<file path="src/rtl/mult_slave_pkg.sv">
// Shared types and constants for the matrix multiply/add slave controller.
// Watchdog support in mult_slave_ctrl is enabled by defining MULT_SLAVE_TMO_EN.
package mult_slave_pkg;

  typedef enum logic [1:0] {
    ST_IDLE = 2'd0,
    ST_MULT = 2'd1,
    ST_ADD  = 2'd2,
    ST_DONE = 2'd3
  } state_t;

  localparam logic [3:0] ADDR_OPA      = 4'd0;
  localparam logic [3:0] ADDR_OPB      = 4'd1;
  localparam logic [3:0] ADDR_INT_EN   = 4'd2;
  localparam logic [3:0] ADDR_CMD      = 4'd3;
  localparam logic [3:0] ADDR_STATUS   = 4'd4;
  localparam logic [3:0] ADDR_INT_PEND = 4'd5;
  localparam logic [3:0] ADDR_RADDR    = 4'd6;
  localparam logic [3:0] ADDR_RESULT   = 4'd7;

  localparam int unsigned CMD_START_BIT = 0;
  localparam int unsigned CMD_CLEAR_BIT = 1;

  localparam int unsigned STAT_OVF_BIT  = 2;
  localparam int unsigned STAT_SERR_BIT = 3;
  localparam int unsigned STAT_TMO_BIT  = 4;
  localparam int unsigned STAT_CNTA_LSB = 8;
  localparam int unsigned STAT_CNTB_LSB = 16;

  localparam int unsigned INT_DONE_BIT = 0;
  localparam int unsigned INT_ERR_BIT  = 1;

endpackage

</file>
<file path="src/rtl/mult_slave_cnt.sv">
// Saturating operand counter: accepts pushes only while allowed and below DEPTH,
// otherwise flags a sticky overflow. Cleared synchronously by clear.
module mult_slave_cnt #(
  parameter int unsigned DEPTH = 8,
  parameter int unsigned CNT_W = $clog2(DEPTH + 1)
) (
  input  logic             clk,
  input  logic             reset_n,
  input  logic             clear,
  input  logic             push,
  input  logic             allow,
  output logic             accept,
  output logic [CNT_W-1:0] cnt,
  output logic             ovf
);

  assign accept = push && allow && (cnt != CNT_W'(DEPTH));

  always_ff @(posedge clk or negedge reset_n) begin
    if (!reset_n) begin
      cnt <= '0;
      ovf <= 1'b0;
    end else if (clear) begin
      cnt <= '0;
      ovf <= 1'b0;
    end else if (accept) begin
      cnt <= cnt + CNT_W'(1);
    end else if (push) begin
      ovf <= 1'b1;
    end
  end

endmodule

</file>
<file path="src/rtl/mult_slave_ctrl.sv">
// Bus-slave controller for the multiply/add engine: operand pushes, command FSM,
// status/interrupt registers. Define MULT_SLAVE_TMO_EN to add the MULT/ADD watchdog.
module mult_slave_ctrl
  import mult_slave_pkg::*;
#(
  parameter int unsigned DATA_W  = 32,
  parameter int unsigned DEPTH   = 8,
  parameter int unsigned RADDR_W = 4,
  parameter int unsigned TMO_CYC = 1024
) (
  input  logic               clk,
  input  logic               reset_n,
  input  logic               S_sel,
  input  logic               S_wr,
  input  logic [3:0]         S_address,
  input  logic [DATA_W-1:0]  S_din,
  output logic [DATA_W-1:0]  S_dout,
  output logic [DATA_W-1:0]  multiplicand,
  output logic               multiplicand_we,
  output logic [DATA_W-1:0]  multiplier,
  output logic               multiplier_we,
  output logic               multi_opstart,
  input  logic               multi_opdone,
  output logic               adder_opstart,
  input  logic               adder_opdone,
  output logic               multi_opclear,
  output logic [RADDR_W-1:0] rAddr,
  input  logic [DATA_W-1:0]  result,
  output logic               m_interrupt
);

  localparam int unsigned CNT_W = $clog2(DEPTH + 1);

  state_t state_q, state_d;

  logic wr, rd, clear_cmd, start_cmd, push_a, push_b, acc_a, acc_b;
  logic ovf_a, ovf_b, full, tmo_hit;
  logic [CNT_W-1:0] cnt_a, cnt_b;
  logic multi_go, adder_go, done_set, serr_set, tmo_set;
  logic start_err_q, timeout_q;
  logic [1:0] int_en_q, int_pend_q, w1c_mask, set_mask;
  logic [DATA_W-1:0] status, rd_data;

  assign wr = S_sel & S_wr;
  assign rd = S_sel & ~S_wr;

  // CLEAR masks START when both bits arrive in the same command write
  assign clear_cmd = wr && (S_address == ADDR_CMD) && S_din[CMD_CLEAR_BIT];
  assign start_cmd = wr && (S_address == ADDR_CMD) && S_din[CMD_START_BIT] && !S_din[CMD_CLEAR_BIT];
  assign push_a    = wr && (S_address == ADDR_OPA);
  assign push_b    = wr && (S_address == ADDR_OPB);

  mult_slave_cnt #(.DEPTH(DEPTH), .CNT_W(CNT_W)) u_cnt_a (
    .clk(clk), .reset_n(reset_n), .clear(clear_cmd), .push(push_a),
    .allow(state_q == ST_IDLE), .accept(acc_a), .cnt(cnt_a), .ovf(ovf_a)
  );

  mult_slave_cnt #(.DEPTH(DEPTH), .CNT_W(CNT_W)) u_cnt_b (
    .clk(clk), .reset_n(reset_n), .clear(clear_cmd), .push(push_b),
    .allow(state_q == ST_IDLE), .accept(acc_b), .cnt(cnt_b), .ovf(ovf_b)
  );

  assign full = (cnt_a == CNT_W'(DEPTH)) && (cnt_b == CNT_W'(DEPTH));

`ifdef MULT_SLAVE_TMO_EN
  localparam int unsigned WD_W = $clog2(TMO_CYC + 1);
  logic [WD_W-1:0] wdog_q;
  logic busy;

  assign busy    = (state_q == ST_MULT) || (state_q == ST_ADD);
  assign tmo_hit = busy && (wdog_q == WD_W'(TMO_CYC - 1));

  always_ff @(posedge clk or negedge reset_n) begin
    if (!reset_n) begin
      wdog_q <= '0;
    end else if (!busy || (state_d != state_q)) begin
      wdog_q <= '0;
    end else begin
      wdog_q <= wdog_q + WD_W'(1);
    end
  end
`else
  assign tmo_hit = 1'b0;
`endif

  always_ff @(posedge clk or negedge reset_n) begin
    if (!reset_n) begin
      state_q <= ST_IDLE;
    end else begin
      state_q <= state_d;
    end
  end

  // Event decode: a completion arriving on the watchdog's last cycle still counts
  always_comb begin
    multi_go = 1'b0;
    adder_go = 1'b0;
    done_set = 1'b0;
    serr_set = 1'b0;
    tmo_set  = 1'b0;
    if (!clear_cmd) begin
      unique case (state_q)
        ST_IDLE: begin
          if (start_cmd) begin
            if (full) multi_go = 1'b1;
            else      serr_set = 1'b1;
          end
        end
        ST_MULT: begin
          if (multi_opdone) adder_go = 1'b1;
          else if (tmo_hit) tmo_set  = 1'b1;
        end
        ST_ADD: begin
          if (adder_opdone) done_set = 1'b1;
          else if (tmo_hit) tmo_set  = 1'b1;
        end
        ST_DONE: ;
      endcase
    end
  end

  always_comb begin
    state_d = state_q;
    if (clear_cmd)     state_d = ST_IDLE;
    else if (multi_go) state_d = ST_MULT;
    else if (adder_go) state_d = ST_ADD;
    else if (done_set) state_d = ST_DONE;
    else if (tmo_set)  state_d = ST_IDLE;
  end

  always_comb begin
    w1c_mask = '0;
    if (wr && (S_address == ADDR_INT_PEND)) w1c_mask = S_din[1:0];
    set_mask = '0;
    set_mask[INT_DONE_BIT] = done_set;
    set_mask[INT_ERR_BIT]  = serr_set | tmo_set;
  end

  always_comb begin
    status = '0;
    status[1:0]           = state_q;
    status[STAT_OVF_BIT]  = ovf_a | ovf_b;
    status[STAT_SERR_BIT] = start_err_q;
    status[STAT_TMO_BIT]  = timeout_q;
    status[STAT_CNTA_LSB +: 8] = 8'(cnt_a);
    status[STAT_CNTB_LSB +: 8] = 8'(cnt_b);
  end

  always_comb begin
    rd_data = '0;
    case (S_address)
      ADDR_INT_EN:   rd_data[1:0] = int_en_q;
      ADDR_STATUS:   rd_data = status;
      ADDR_INT_PEND: rd_data[1:0] = int_pend_q;
      ADDR_RADDR:    rd_data[RADDR_W-1:0] = rAddr;
      ADDR_RESULT:   rd_data = result;
      default:       ;
    endcase
  end

  always_ff @(posedge clk or negedge reset_n) begin
    if (!reset_n) begin
      multi_opstart   <= 1'b0;
      adder_opstart   <= 1'b0;
      multi_opclear   <= 1'b0;
      start_err_q     <= 1'b0;
      timeout_q       <= 1'b0;
      int_pend_q      <= '0;
      int_en_q        <= '0;
      rAddr           <= '0;
      S_dout          <= '0;
      multiplicand    <= '0;
      multiplicand_we <= 1'b0;
      multiplier      <= '0;
      multiplier_we   <= 1'b0;
    end else begin
      multi_opstart   <= multi_go;
      adder_opstart   <= adder_go;
      multi_opclear   <= clear_cmd;
      start_err_q     <= clear_cmd ? 1'b0 : (start_err_q | serr_set);
      timeout_q       <= clear_cmd ? 1'b0 : (timeout_q | tmo_set);
      int_pend_q      <= (int_pend_q & ~w1c_mask) | set_mask;
      if (wr && (S_address == ADDR_INT_EN)) int_en_q <= S_din[1:0];
      if (wr && (S_address == ADDR_RADDR))  rAddr    <= S_din[RADDR_W-1:0];
      if (rd) S_dout <= rd_data;
      multiplicand_we <= acc_a;
      multiplier_we   <= acc_b;
      if (acc_a) multiplicand <= S_din;
      if (acc_b) multiplier   <= S_din;
    end
  end

  assign m_interrupt = |(int_pend_q & int_en_q);

endmodule

</file>
<file path="config.mk">
export PLATFORM = asap7
export DESIGN_NAME = mult_slave_ctrl
export DESIGN_NICKNAME = d
export VERILOG_FILES = /design/src/rtl/mult_slave_pkg.sv /design/src/rtl/mult_slave_cnt.sv /design/src/rtl/mult_slave_ctrl.sv
export SDC_FILE = /design/constraint.sdc
export NUM_CORES = 1
export LEC_CHECK = 0
export ABC_AREA = 1
export BUFFER_PORTS_ARGS = -buffer_cell BUFx2_ASAP7_75t_R
export CAP_MARGIN = 25
export CORE_MARGIN = 2
export CORE_UTILIZATION = 40
export CORNER = WC
export CTS_BUF_LIST = BUFx4_ASAP7_75t_R
export CTS_CLUSTER_DIAMETER = 10
export DETAILED_ROUTE_END_ITERATION = 10
export PLACE_DENSITY = 0.76
export SYNTH_ARGS = -nofsm -noshare
export SYNTH_HDL_FRONTEND = slang
export SYNTH_SLANG_ARGS = --single-unit
</file>
<file path="constraint.sdc">
# times in ps, capacitances in fF
create_clock -name clk -period 460 [get_ports clk]
set_input_delay 23 -clock clk [delete_from_list [all_inputs] [get_ports clk]]
set_output_delay 23 -clock clk [all_outputs]
set_load 2 [all_outputs]
</file>
==> flow_summary.yaml, run 1 <==
run_status:
  outcome: "complete, no violations"
final_layout:
  layout-drive-gt1-share: 0.371
  layout.nets: 1161
  utilization: 0.566
  antennaDiodeCount: 0
  area_growth_pct: 39.5
clock_tree:
  numCtsBuffers: 17
  clockBufferDepth: 2
  clkTransAtPathRegs_ps: 32
  cts_setup_buffers: 0
  cts_tree: "done"
  htree_num_levels: 4
  clk_latency_ps: 109
  root_buffer: "BUFx4"
  cts.sink_count: 122
  holdBufCountCts: 139
worst_setup_path:
  cp_slowest_stage_delay_ps: 102
  reg2reg_depth: 8
  cpMostUsedCell: "NOR2x1"
  worstSetupPathType: "flip-flop to flip-flop"
  critical_path_arrival_ps: 520
  timing.rr.end: "multiplier[26]$_DFFE_PN0P_"
  slowest_stage: "DFFASRHQNx1"
  crit_chain: "INVx1 -> NAND2x1 -> NOR2x1 -> NOR2x1 -> NAND2x2 -> BUFx6f -> NOR2x1 -> AO21x1"
  worstPathRequired_ps: 558
  path_delay_family: "simple AND/OR/NAND/NOR gates"
  worst-path-buf-inv: 2
  rrSetupSlack_ps: 38
  endpoint_kind: "flip-flop"
  cp_max_fo: 50
  rr_startpoint: "u_cnt_b.cnt[3]$_DFFE_PN0P_"
  start_kind: "flip-flop"
grt:
  grt_pass1_vias: 6762
  grt_pass1_wl_um: 3380
  grt_util_all_layers: 0.0755
  grt-ovfl-total: 0
  grt_max_degree: 60
route:
  drc: 0
  drt_iter0_markers: 192
  first_pass_iters: 4
  wl_m4_um: 211
  via_per_inst: 5.76
  m3_length_um: 1090
  m2Wirelength_um: 724
  num_vias: 6959
  ant_nets: 0
  top_layer: "M5"
  wl_per_cell_um: 1.81
  drt-total-wl_um: 2190
floorplan:
  fp.dieH_um: 18.7
  core_area_sq_um: 214
  initial_core_util: 0.406
  num_io_pins: 180
  dieArea_sq_um: 351
  dieWidth_um: 18.7
  core.rowCount: 54
power_and_ir_drop:
  leakage_nw: 1280
  p_per_area_nw_per_um2: 5070
  peakVddDrop_uv: 1540
sta:
  timing.fmax_mhz: 2370
  fin_skew_ps: 7.79
  fin_crit_sh: 0.917
  hold_violations: 0
  final.setup.tns_ps: 0
  setup_viol: 0
  tightest_slew_ps: 194
  setup_ws_ps: 38.1
  post-route-min-period_ps: 422
  maxSlewHeadroom: 0.393
  grt_setup_unrepaired: "false"
  slew_violations: 0
hold_path:
  hold_path_startpoint: "result[1]"
  holdCritPathClass: "input port to flip-flop"
  whs_path_depth: 6
  holdPathEnd: "S_dout[1]$_DFFE_PN0P_"
placed_design:
  dp_slack_ps: 51.3
  gp_congestion: 0.556
  hpwl_um: 1550
  port_buffers: 179
yosys:
  yosysSeqAreaShare: 0.532
  syn_area_sq_um: 86.9
  avgSynthCellArea_sq_um: 0.138
  ys_warn_count: 1
  ys_ff_latch: 122
  synthCells: 631
  synth.distinct_cells: 27
run:
  cap_violations: 0
[registers in the layout (all words and copies together), names as in the netlist]
| register | count |
|---|---|
| S_dout | 32 |
| multiplicand | 32 |
| multiplier | 32 |
| rAddr | 4 |
| u_cnt_a.cnt | 4 |
| u_cnt_b.cnt | 4 |
| int_en_q | 2 |
| int_pend_q | 2 |
| state_q | 2 |
| adder_opstart | 1 |
| multi_opclear | 1 |
| multi_opstart | 1 |
| multiplicand_we | 1 |
| multiplier_we | 1 |
| start_err_q | 1 |
| u_cnt_a.ovf | 1 |
| u_cnt_b.ovf | 1 |
[worst max-delay path by stage]
stage / depth (start not counted) / to / startpoint / slack (ps)
floorplan: 7 / u_cnt_a.cnt[0]$_DFFE_PN0P_ / state_q[0]$_DFFE_PN0P_ / 86
global placement: 8 / u_cnt_a.ovf$_DFFE_PN0P_ / u_cnt_a.cnt[3]$_DFFE_PN0P_ / 58
detailed placement: 8 / multiplier[24]$_DFFE_PN0P_ / u_cnt_b.cnt[3]$_DFFE_PN0P_ / 51
CTS: 8 / multiplier[24]$_DFFE_PN0P_ / u_cnt_b.cnt[3]$_DFFE_PN0P_ / 45
global route: 8 / multiplier[26]$_DFFE_PN0P_ / u_cnt_b.cnt[3]$_DFFE_PN0P_ / 16
finish: 8 / multiplier[26]$_DFFE_PN0P_ / u_cnt_b.cnt[3]$_DFFE_PN0P_ / 38
[cell usage in the layout, fill, tap and decap left out, types with 3 or more instances in the layout]
cell type / netlist / final
OA21x2: 8 / 8
INVx5: 0 / 3
DFFASRHQNx1: 122 / 122
AOI21x1: 10 / 10
NAND3x1: 9 / 9
OR3x1: 5 / 5
BUFx4: 0 / 20
OAI22x1: 3 / 3
INVx2: 2 / 6
NAND2x2: 5 / 5
OAI21x1: 6 / 6
NAND2x1: 35 / 35
INVx3: 1 / 6
INVx1: 160 / 159
XOR2x2: 4 / 4
BUFx2: 11 / 330
BUFx6f: 8 / 5
AO21x1: 97 / 97
AOI22x1: 8 / 8
AND2x2: 10 / 10
OA22x2: 4 / 4
NOR2x1: 91 / 91
TIEHIx1: 1 / 122
AND3x1: 22 / 22
[layer usage]
layer  track usage  vias to the layer above
M7               0                        -
M6               0                        0
M5          0.0331                        0
M4          0.0292                      144
M3           0.159                      414
M2           0.148                     3704
M1               -                     2697
[final cells by class]
type / count / area, sq um
fillers: 1075 / 92.8
well taps: 108 / 3.15
inverters: 163 / 7.20
clock inverters: 12 / 0.933
multi-input cells: 321 / 31.0
tie cells: 122 / 5.34
repair buffers: 340 / 25.4
clock buffers: 20 / 2.04
flip-flops and latches: 122 / 46.2
[metrics by stage]
step | power, mW | instances | hold WS (ps) | cell area [sq um]
after detailed placement | 0.440 | 1031 | 62.1 | 108
after global placement | 0.437 | 1031 | 61.5 | 108
after CTS | 0.619 | 1202 | 0.0287 | 121
after floorplan | 0.371 | 752 | -5.25 | 92.2
after global routing | 0.640 | 1208 | 0.190 | 121
final | 0.615 | 1208 | 6.01 | 121
[cell families (layout without fill, tap and decap cells)]
kind of cell / after synthesis / in the layout / synth area share
compound gates: 137 / 137 / 0.155
xor+xnor: 4 / 4 / 0.00738
buf+inv: 187 / 535 / 0.111
flops: 122 / 122 / 0.532
other cells: 1 / 122 / 0.000503
simple gates: 180 / 180 / 0.194
[power breakdown]
| part | total, mW | leakage (nW) | switching (mW) | internal (mW) |
|---|---|---|---|---|
| Combinational | 0.207 | 986 | 0.112 | 0.0943 |
| Sequential | 0.244 | 246 | 0.0171 | 0.227 |
| Clock | 0.164 | 47.1 | 0.0944 | 0.0695 |
[Yosys cell counts]
| master | instances | area share |
|---|---|---|
| AND2x2 | 10 | 0.010 |
| AND3x1 | 22 | 0.022 |
| AO21x1 | 97 | 0.098 |
| AO22x1 | 1 | 0.0015 |
| AOI21x1 | 10 | 0.013 |
| AOI22x1 | 8 | 0.013 |
| BUFx2 | 11 | 0.0092 |
| BUFx3 | 4 | 0.0040 |
| BUFx4f | 1 | 0.0013 |
| BUFx6f | 8 | 0.013 |
| DFFASRHQNx1 | 122 | 0.53 |
| INVx1 | 160 | 0.080 |
| INVx2 | 2 | 0.0013 |
| INVx3 | 1 | 0.00084 |
| NAND2x1 | 35 | 0.035 |
| NAND2x2 | 5 | 0.0084 |
| NAND3x1 | 9 | 0.017 |
| NOR2x1 | 91 | 0.092 |
| NOR2x2 | 1 | 0.0017 |
| NOR3x1 | 2 | 0.0037 |
| OA21x2 | 8 | 0.0094 |
| OA22x2 | 4 | 0.0067 |
| OAI21x1 | 6 | 0.0080 |
| OAI22x1 | 3 | 0.0050 |
| OR3x1 | 5 | 0.0050 |
| TIEHIx1 | 1 | 0.00050 |
| XOR2x2 | 4 | 0.0074 |
[tightest hold or removal path, stage by stage]
cell,delay [ps]
BUFx2,24
BUFx2,28
NAND2x1,19
OAI21x1,14
NOR2x1,18
AOI21x1,13
Power figures use the tool's default switching activity.
==> run 2: changes to the inputs <==
CORE_MARGIN = default   (was 2)
CORE_UTILIZATION = 51   (was 40)
PLACE_DENSITY = 0.9   (was 0.76)
==> flow_summary.yaml, run 2 (synthesized netlist as in run 1, its figures left out) <==
floorplan:
  dieArea_sq_um: 227
  fp.dieH_um: 15.1
  num_io_pins: 180
  dieWidth_um: 15.1
  core.rowCount: 48
  core_area_sq_um: 169
  initial_core_util: 0.515
worst_setup_path:
  endpoint_kind: "flip-flop"
  worstPathRequired_ps: 533
  worstSetupPathType: "flip-flop to flip-flop"
  critical_path_arrival_ps: 499
  cp_max_fo: 11
  start_kind: "flip-flop"
final_layout:
  stdcell_count: 1202
  layout_commonest_cell: "BUFx2"
  antennaDiodeCount: 0
  layout-drive-gt1-share: 0.374
  final_cell_mix: "BUFx2 (335), INVx1 (159), DFFASRHQNx1 (122), TIEHIx1 (122), AO21x1 (97)"
  multi_input_area_sq_um: 31.0
  fill_cells: 791
  layout.nets: 1167
  regArea_sq_um: 46.2
  reg_top3: "S_dout x32, multiplicand x32, multiplier x32"
  area_growth_pct: 39.5
power_and_ir_drop:
  leakage_nw: 1290
  peakVddDrop_uv: 1830
  p_per_area_nw_per_um2: 5040
sta:
  setup_viol: 0
  slew_violations: 0
  timing.fmax_mhz: 2350
  tightest_slew_ps: 210
  fin_crit_sh: 0.925
  hold_violations: 0
  post-route-min-period_ps: 425
  grt_setup_unrepaired: "false"
  maxSlewHeadroom: 0.344
  final.setup.tns_ps: 0
  fin_skew_ps: 7.32
route:
  first_pass_iters: 4
  wl_m4_um: 224
  wl_per_cell_um: 1.74
  ant_nets: 0
  drt-total-wl_um: 2090
  drt_iter0_markers: 228
  m3_length_um: 1110
  top_layer: "M5"
  via_per_inst: 5.95
  num_vias: 7149
  drc: 0
  m2Wirelength_um: 643
grt:
  grt_pass1_vias: 6762
  grt_util_all_layers: 0.112
  grt-ovfl-total: 0
  grt_pass1_wl_um: 3230
  grt_max_degree: 67
placed_design:
  port_buffers: 179
  gp_congestion: 0.550
  hpwl_um: 1370
  dp.cells: 1020
clock_tree:
  clk_latency_ps: 108
  cts_tree: "done"
  root_buffer: "BUFx4"
  clkTransAtPathRegs_ps: 32
  cts.sink_count: 122
  numCtsBuffers: 17
  htree_num_levels: 4
  clockBufferDepth: 2
run:
  cap_violations: 0
run_status:
  outcome: "complete, no violations"
hold_path:
  holdCritPathClass: "input port to flip-flop"
## run 2: changes by cell type in the layout (fill, tap and decap cells not counted), sizes merged
| cell | change |
|---|---|
| BUF | +3 |
| INV | +3 |
## run 2: power breakdown
part | switching [mW] | total, mW | internal (mW)
combinational | 0.115 | 0.211 | 0.0955
clock | 0.0948 | 0.156 | 0.0612
sequential | 0.0162 | 0.244 | 0.227
## run 2: area by class of cell
type,count,area share
Tie cell,122,0.0440
Inverter,163,0.0594
Clock inverter,15,0.00889
Timing Repair Buffer,346,0.213
Clock buffer,17,0.0143
Sequential cell,122,0.381
Tap cell,96,0.0231
Multi-Input combinational cell,321,0.256
## run 2: metal layers
layer	vias to the layer above	track usage
M1	2709	-
M2	3754	0.223
M3	547	0.243
M4	139	0.0381
M5	0	0.0413
M6	0	0
M7	-	0
## run 2: final timing paths
check | from | end | slack (ps) | cells past startpoint
worst max register to register | u_cnt_a.cnt[3]$_DFFE_PN0P_ | u_cnt_a.cnt[0]$_DFFE_PN0P_ | 35 | 8
max in group asynchronous | reset_n | multiplicand[18]$_DFFE_PN0P_ | 363 | 5
min in group asynchronous | reset_n | rAddr[0]$_DFFE_PN0P_ | 11 | 5
worst min-delay path | S_din[31] | multiplicand[31]$_DFFE_PN0P_ | 5 | 5
worst max-delay path | u_cnt_a.cnt[3]$_DFFE_PN0P_ | u_cnt_a.cnt[0]$_DFFE_PN0P_ | 35 | 8
worst min register to register | start_err_q$_DFF_PN0_ | start_err_q$_DFF_PN0_ | 83 | 1
## run 2: timing repair
action,in CTS,in global routing
endpoints found under the hold margin,173,21
setup endpoints to repair,0,10
setup buffers,0,6
hold buffers,130,14
## run 2: worst max-delay path, stage by stage (launching register included)
cell and delay (ps):
DFFASRHQNx1 101, INVx1 39, NAND2x1 22, NOR2x1 26, NOR2x1 27, NAND2x2 54
BUFx2 68, NOR2x1 28, NOR3x1 23
## run 2: stage by stage
| stage | area, sq um | setup slack [ps] | utilization | total power, mW | hold slack (ps) |
|---|---|---|---|---|---|
| 2_1_floorplan | 92.2 | 86.2 | - | 0.371 | -5.25 |
| 3_3_place_gp | 107 | 29.0 | 0.637 | 0.436 | 61.2 |
| 3_5_place_dp | 107 | 25.8 | 0.637 | 0.439 | 61.7 |
| 4_1_cts | 120 | 20.7 | 0.711 | 0.608 | 0.0248 |
| 5_1_grt | 121 | 18.0 | 0.719 | 0.633 | 0.169 |
| 6_report | 121 | 34.7 | 0.719 | 0.611 | 5.07 |
==> run 3: changes to the inputs <==
CORE_MARGIN = 2.5   (was default)
CORE_UTILIZATION = 50   (was 51)
MAX_ROUTING_LAYER = M5   (was default)
PLACE_DENSITY = 0.92   (was 0.9)
clock period = 390 ps   (was 460 ps; I/O delays follow)
==> flow_summary.yaml, run 3 (synthesized netlist as in run 1, its figures left out) <==
grt:
  grt_max_degree: 57
  grt_pass1_wl_um: 3650
  grt_pass1_vias: 7046
  grt_util_all_layers: 0.114
  grt-ovfl-total: 0
clock_tree:
  cts.sink_count: 122
  numCtsBuffers: 17
  clockBufferDepth: 2
  cts_tree: "done"
  htree_num_levels: 4
  clkTransAtPathRegs_ps: 33
  root_buffer: "BUFx4"
  clk_latency_ps: 108
final_layout:
  layout.nets: 1186
  reg_top3: "S_dout x32, multiplicand x32, multiplier x32"
  antennaDiodeCount: 0
  final_cell_mix: "BUFx2 (349), INVx1 (159), DFFASRHQNx1 (122), TIEHIx1 (122), AO21x1 (97)"
  utilization: 0.724
  area_growth_pct: 41.7
  final_area_sq_um: 123
  layout_commonest_cell: "BUFx2"
  stdcell_count: 1221
  layout-drive-gt1-share: 0.385
worst_setup_path:
  critical_path_arrival_ps: 459
  rr_startpoint: "u_cnt_a.cnt[3]$_DFFE_PN0P_"
  worstSetupPathDepth: 8
  reg2reg_depth: 8
  start_kind: "flip-flop"
  cp_slowest_stage_delay_ps: 100
  cpMostUsedCell: "NOR2x1"
  rrSetupSlack_ps: 9
  worstSetupPathType: "flip-flop to flip-flop"
  cp_max_fo: 11
  timing.rr.end: "multiplicand[12]$_DFFE_PN0P_"
  path_delay_family: "buffers and inverters"
  worst-path-buf-inv: 3
  endpoint_kind: "flip-flop"
  slowest_stage: "DFFASRHQNx1"
  crit_chain: "INVx1 -> NAND2x1 -> NOR2x1 -> NOR2x1 -> NAND2x2 -> BUFx6f -> BUFx3 -> AO21x1"
  worstPathRequired_ps: 467
placed_design:
  dp.cells: 1030
  port_buffers: 179
  gp_congestion: 0.599
  place_area_sq_um: 109
  dp_slack_ps: 14.9
  hpwl_um: 1680
sta:
  slew_violations: 0
  maxSlewHeadroom: 0.428
  final.setup.tns_ps: 0
  timing.fmax_mhz: 2620
  setup_ws_ps: 8.71
  fin_skew_ps: 8.13
  fin_crit_sh: 0.978
  setup_viol: 0
  hold_violations: 0
  post-route-min-period_ps: 381
  tightest_slew_ps: 183
  holdWs_ps: 6.39
power_and_ir_drop:
  peakVddDrop_uv: 2160
  leakage_nw: 1330
  p_total_mw: 0.733
  p_per_area_nw_per_um2: 5950
run_status:
  outcome: "complete, no violations"
route:
  via_per_inst: 5.97
  m3_length_um: 1240
  top_layer: "M5"
  drt-total-wl_um: 2390
  m2Wirelength_um: 700
  drt_iter0_markers: 148
  first_pass_iters: 4
  num_vias: 7295
  ant_nets: 0
  drc: 0
  wl_m4_um: 254
  wl_per_cell_um: 1.96
floorplan:
  core_area_sq_um: 170
  dieWidth_um: 18.2
  core.rowCount: 48
  num_io_pins: 180
  initial_core_util: 0.511
  fp.dieH_um: 18.2
  dieArea_sq_um: 331
hold_path:
  hold_path_startpoint: "S_din[11]"
  holdPathEnd: "multiplier[11]$_DFFE_PN0P_"
  whs_path_depth: 5
  holdCritPathClass: "input port to flip-flop"
run:
  cap_violations: 0
[run 3: cell count changes in the layout (fill, tap and decap cells not counted)]
| cell | delta |
|---|---|
| BUFx4 | +2 |
| BUFx10 | +1 |
| BUFx2 | +14 |
| INVx2 | -3 |
| BUFx5 | +1 |
| BUFx6f | +3 |
| INVx3 | +2 |
| INVx4 | -1 |
[run 3: worst min-delay path: stages]
cell,delay (ps)
BUFx2,23
BUFx2,27
INVx1,20
NOR2x1,20
AO21x1,27
[run 3: layout make-up]
cell class	count	area, sq um
tie	122	5.34
inverter	163	7.20
tap	96	2.80
clock buffer	19	1.94
sequential	122	46.2
timing repair buffer	365	27.7
fill	756	46.9
multi-input combinational	321	31.0
clock inverter	13	0.962
[run 3: how the worst max path moves through the flow]
stage / from / slack, ps / end
2_1_floorplan: state_q[0]$_DFFE_PN0P_ / 16 / u_cnt_a.cnt[0]$_DFFE_PN0P_
3_3_place_gp: u_cnt_b.cnt[0]$_DFFE_PN0P_ / 21 / u_cnt_b.cnt[3]$_DFFE_PN0P_
3_5_place_dp: u_cnt_b.cnt[3]$_DFFE_PN0P_ / 15 / multiplier[16]$_DFFE_PN0P_
4_1_cts: u_cnt_b.cnt[3]$_DFFE_PN0P_ / 9 / multiplier[21]$_DFFE_PN0P_
5_1_grt: u_cnt_a.cnt[3]$_DFFE_PN0P_ / -4 / multiplicand[12]$_DFFE_PN0P_
6_report: u_cnt_a.cnt[3]$_DFFE_PN0P_ / 9 / multiplicand[12]$_DFFE_PN0P_
[run 3: where the power goes]
group | switching [mW] | internal, mW
clock | 0.111 | 0.0783
sequential | 0.0192 | 0.268
combinational | 0.139 | 0.116
[run 3: repair_timing]
item                       CTS  global route
setup endpoints to repair    0            32
hold buffers               151             3
setup buffers                0             5
hold endpoints to repair   164             4
[run 3: metal layers]
| layer | vias up | GRT usage |
|---|---|---|
| M6 | 0 | - |
| M4 | 157 | 0.0300 |
| M2 | 3877 | 0.159 |
| M7 | - | - |
| M5 | 0 | 0.0445 |
| M3 | 514 | 0.193 |
| M1 | 2747 | - |
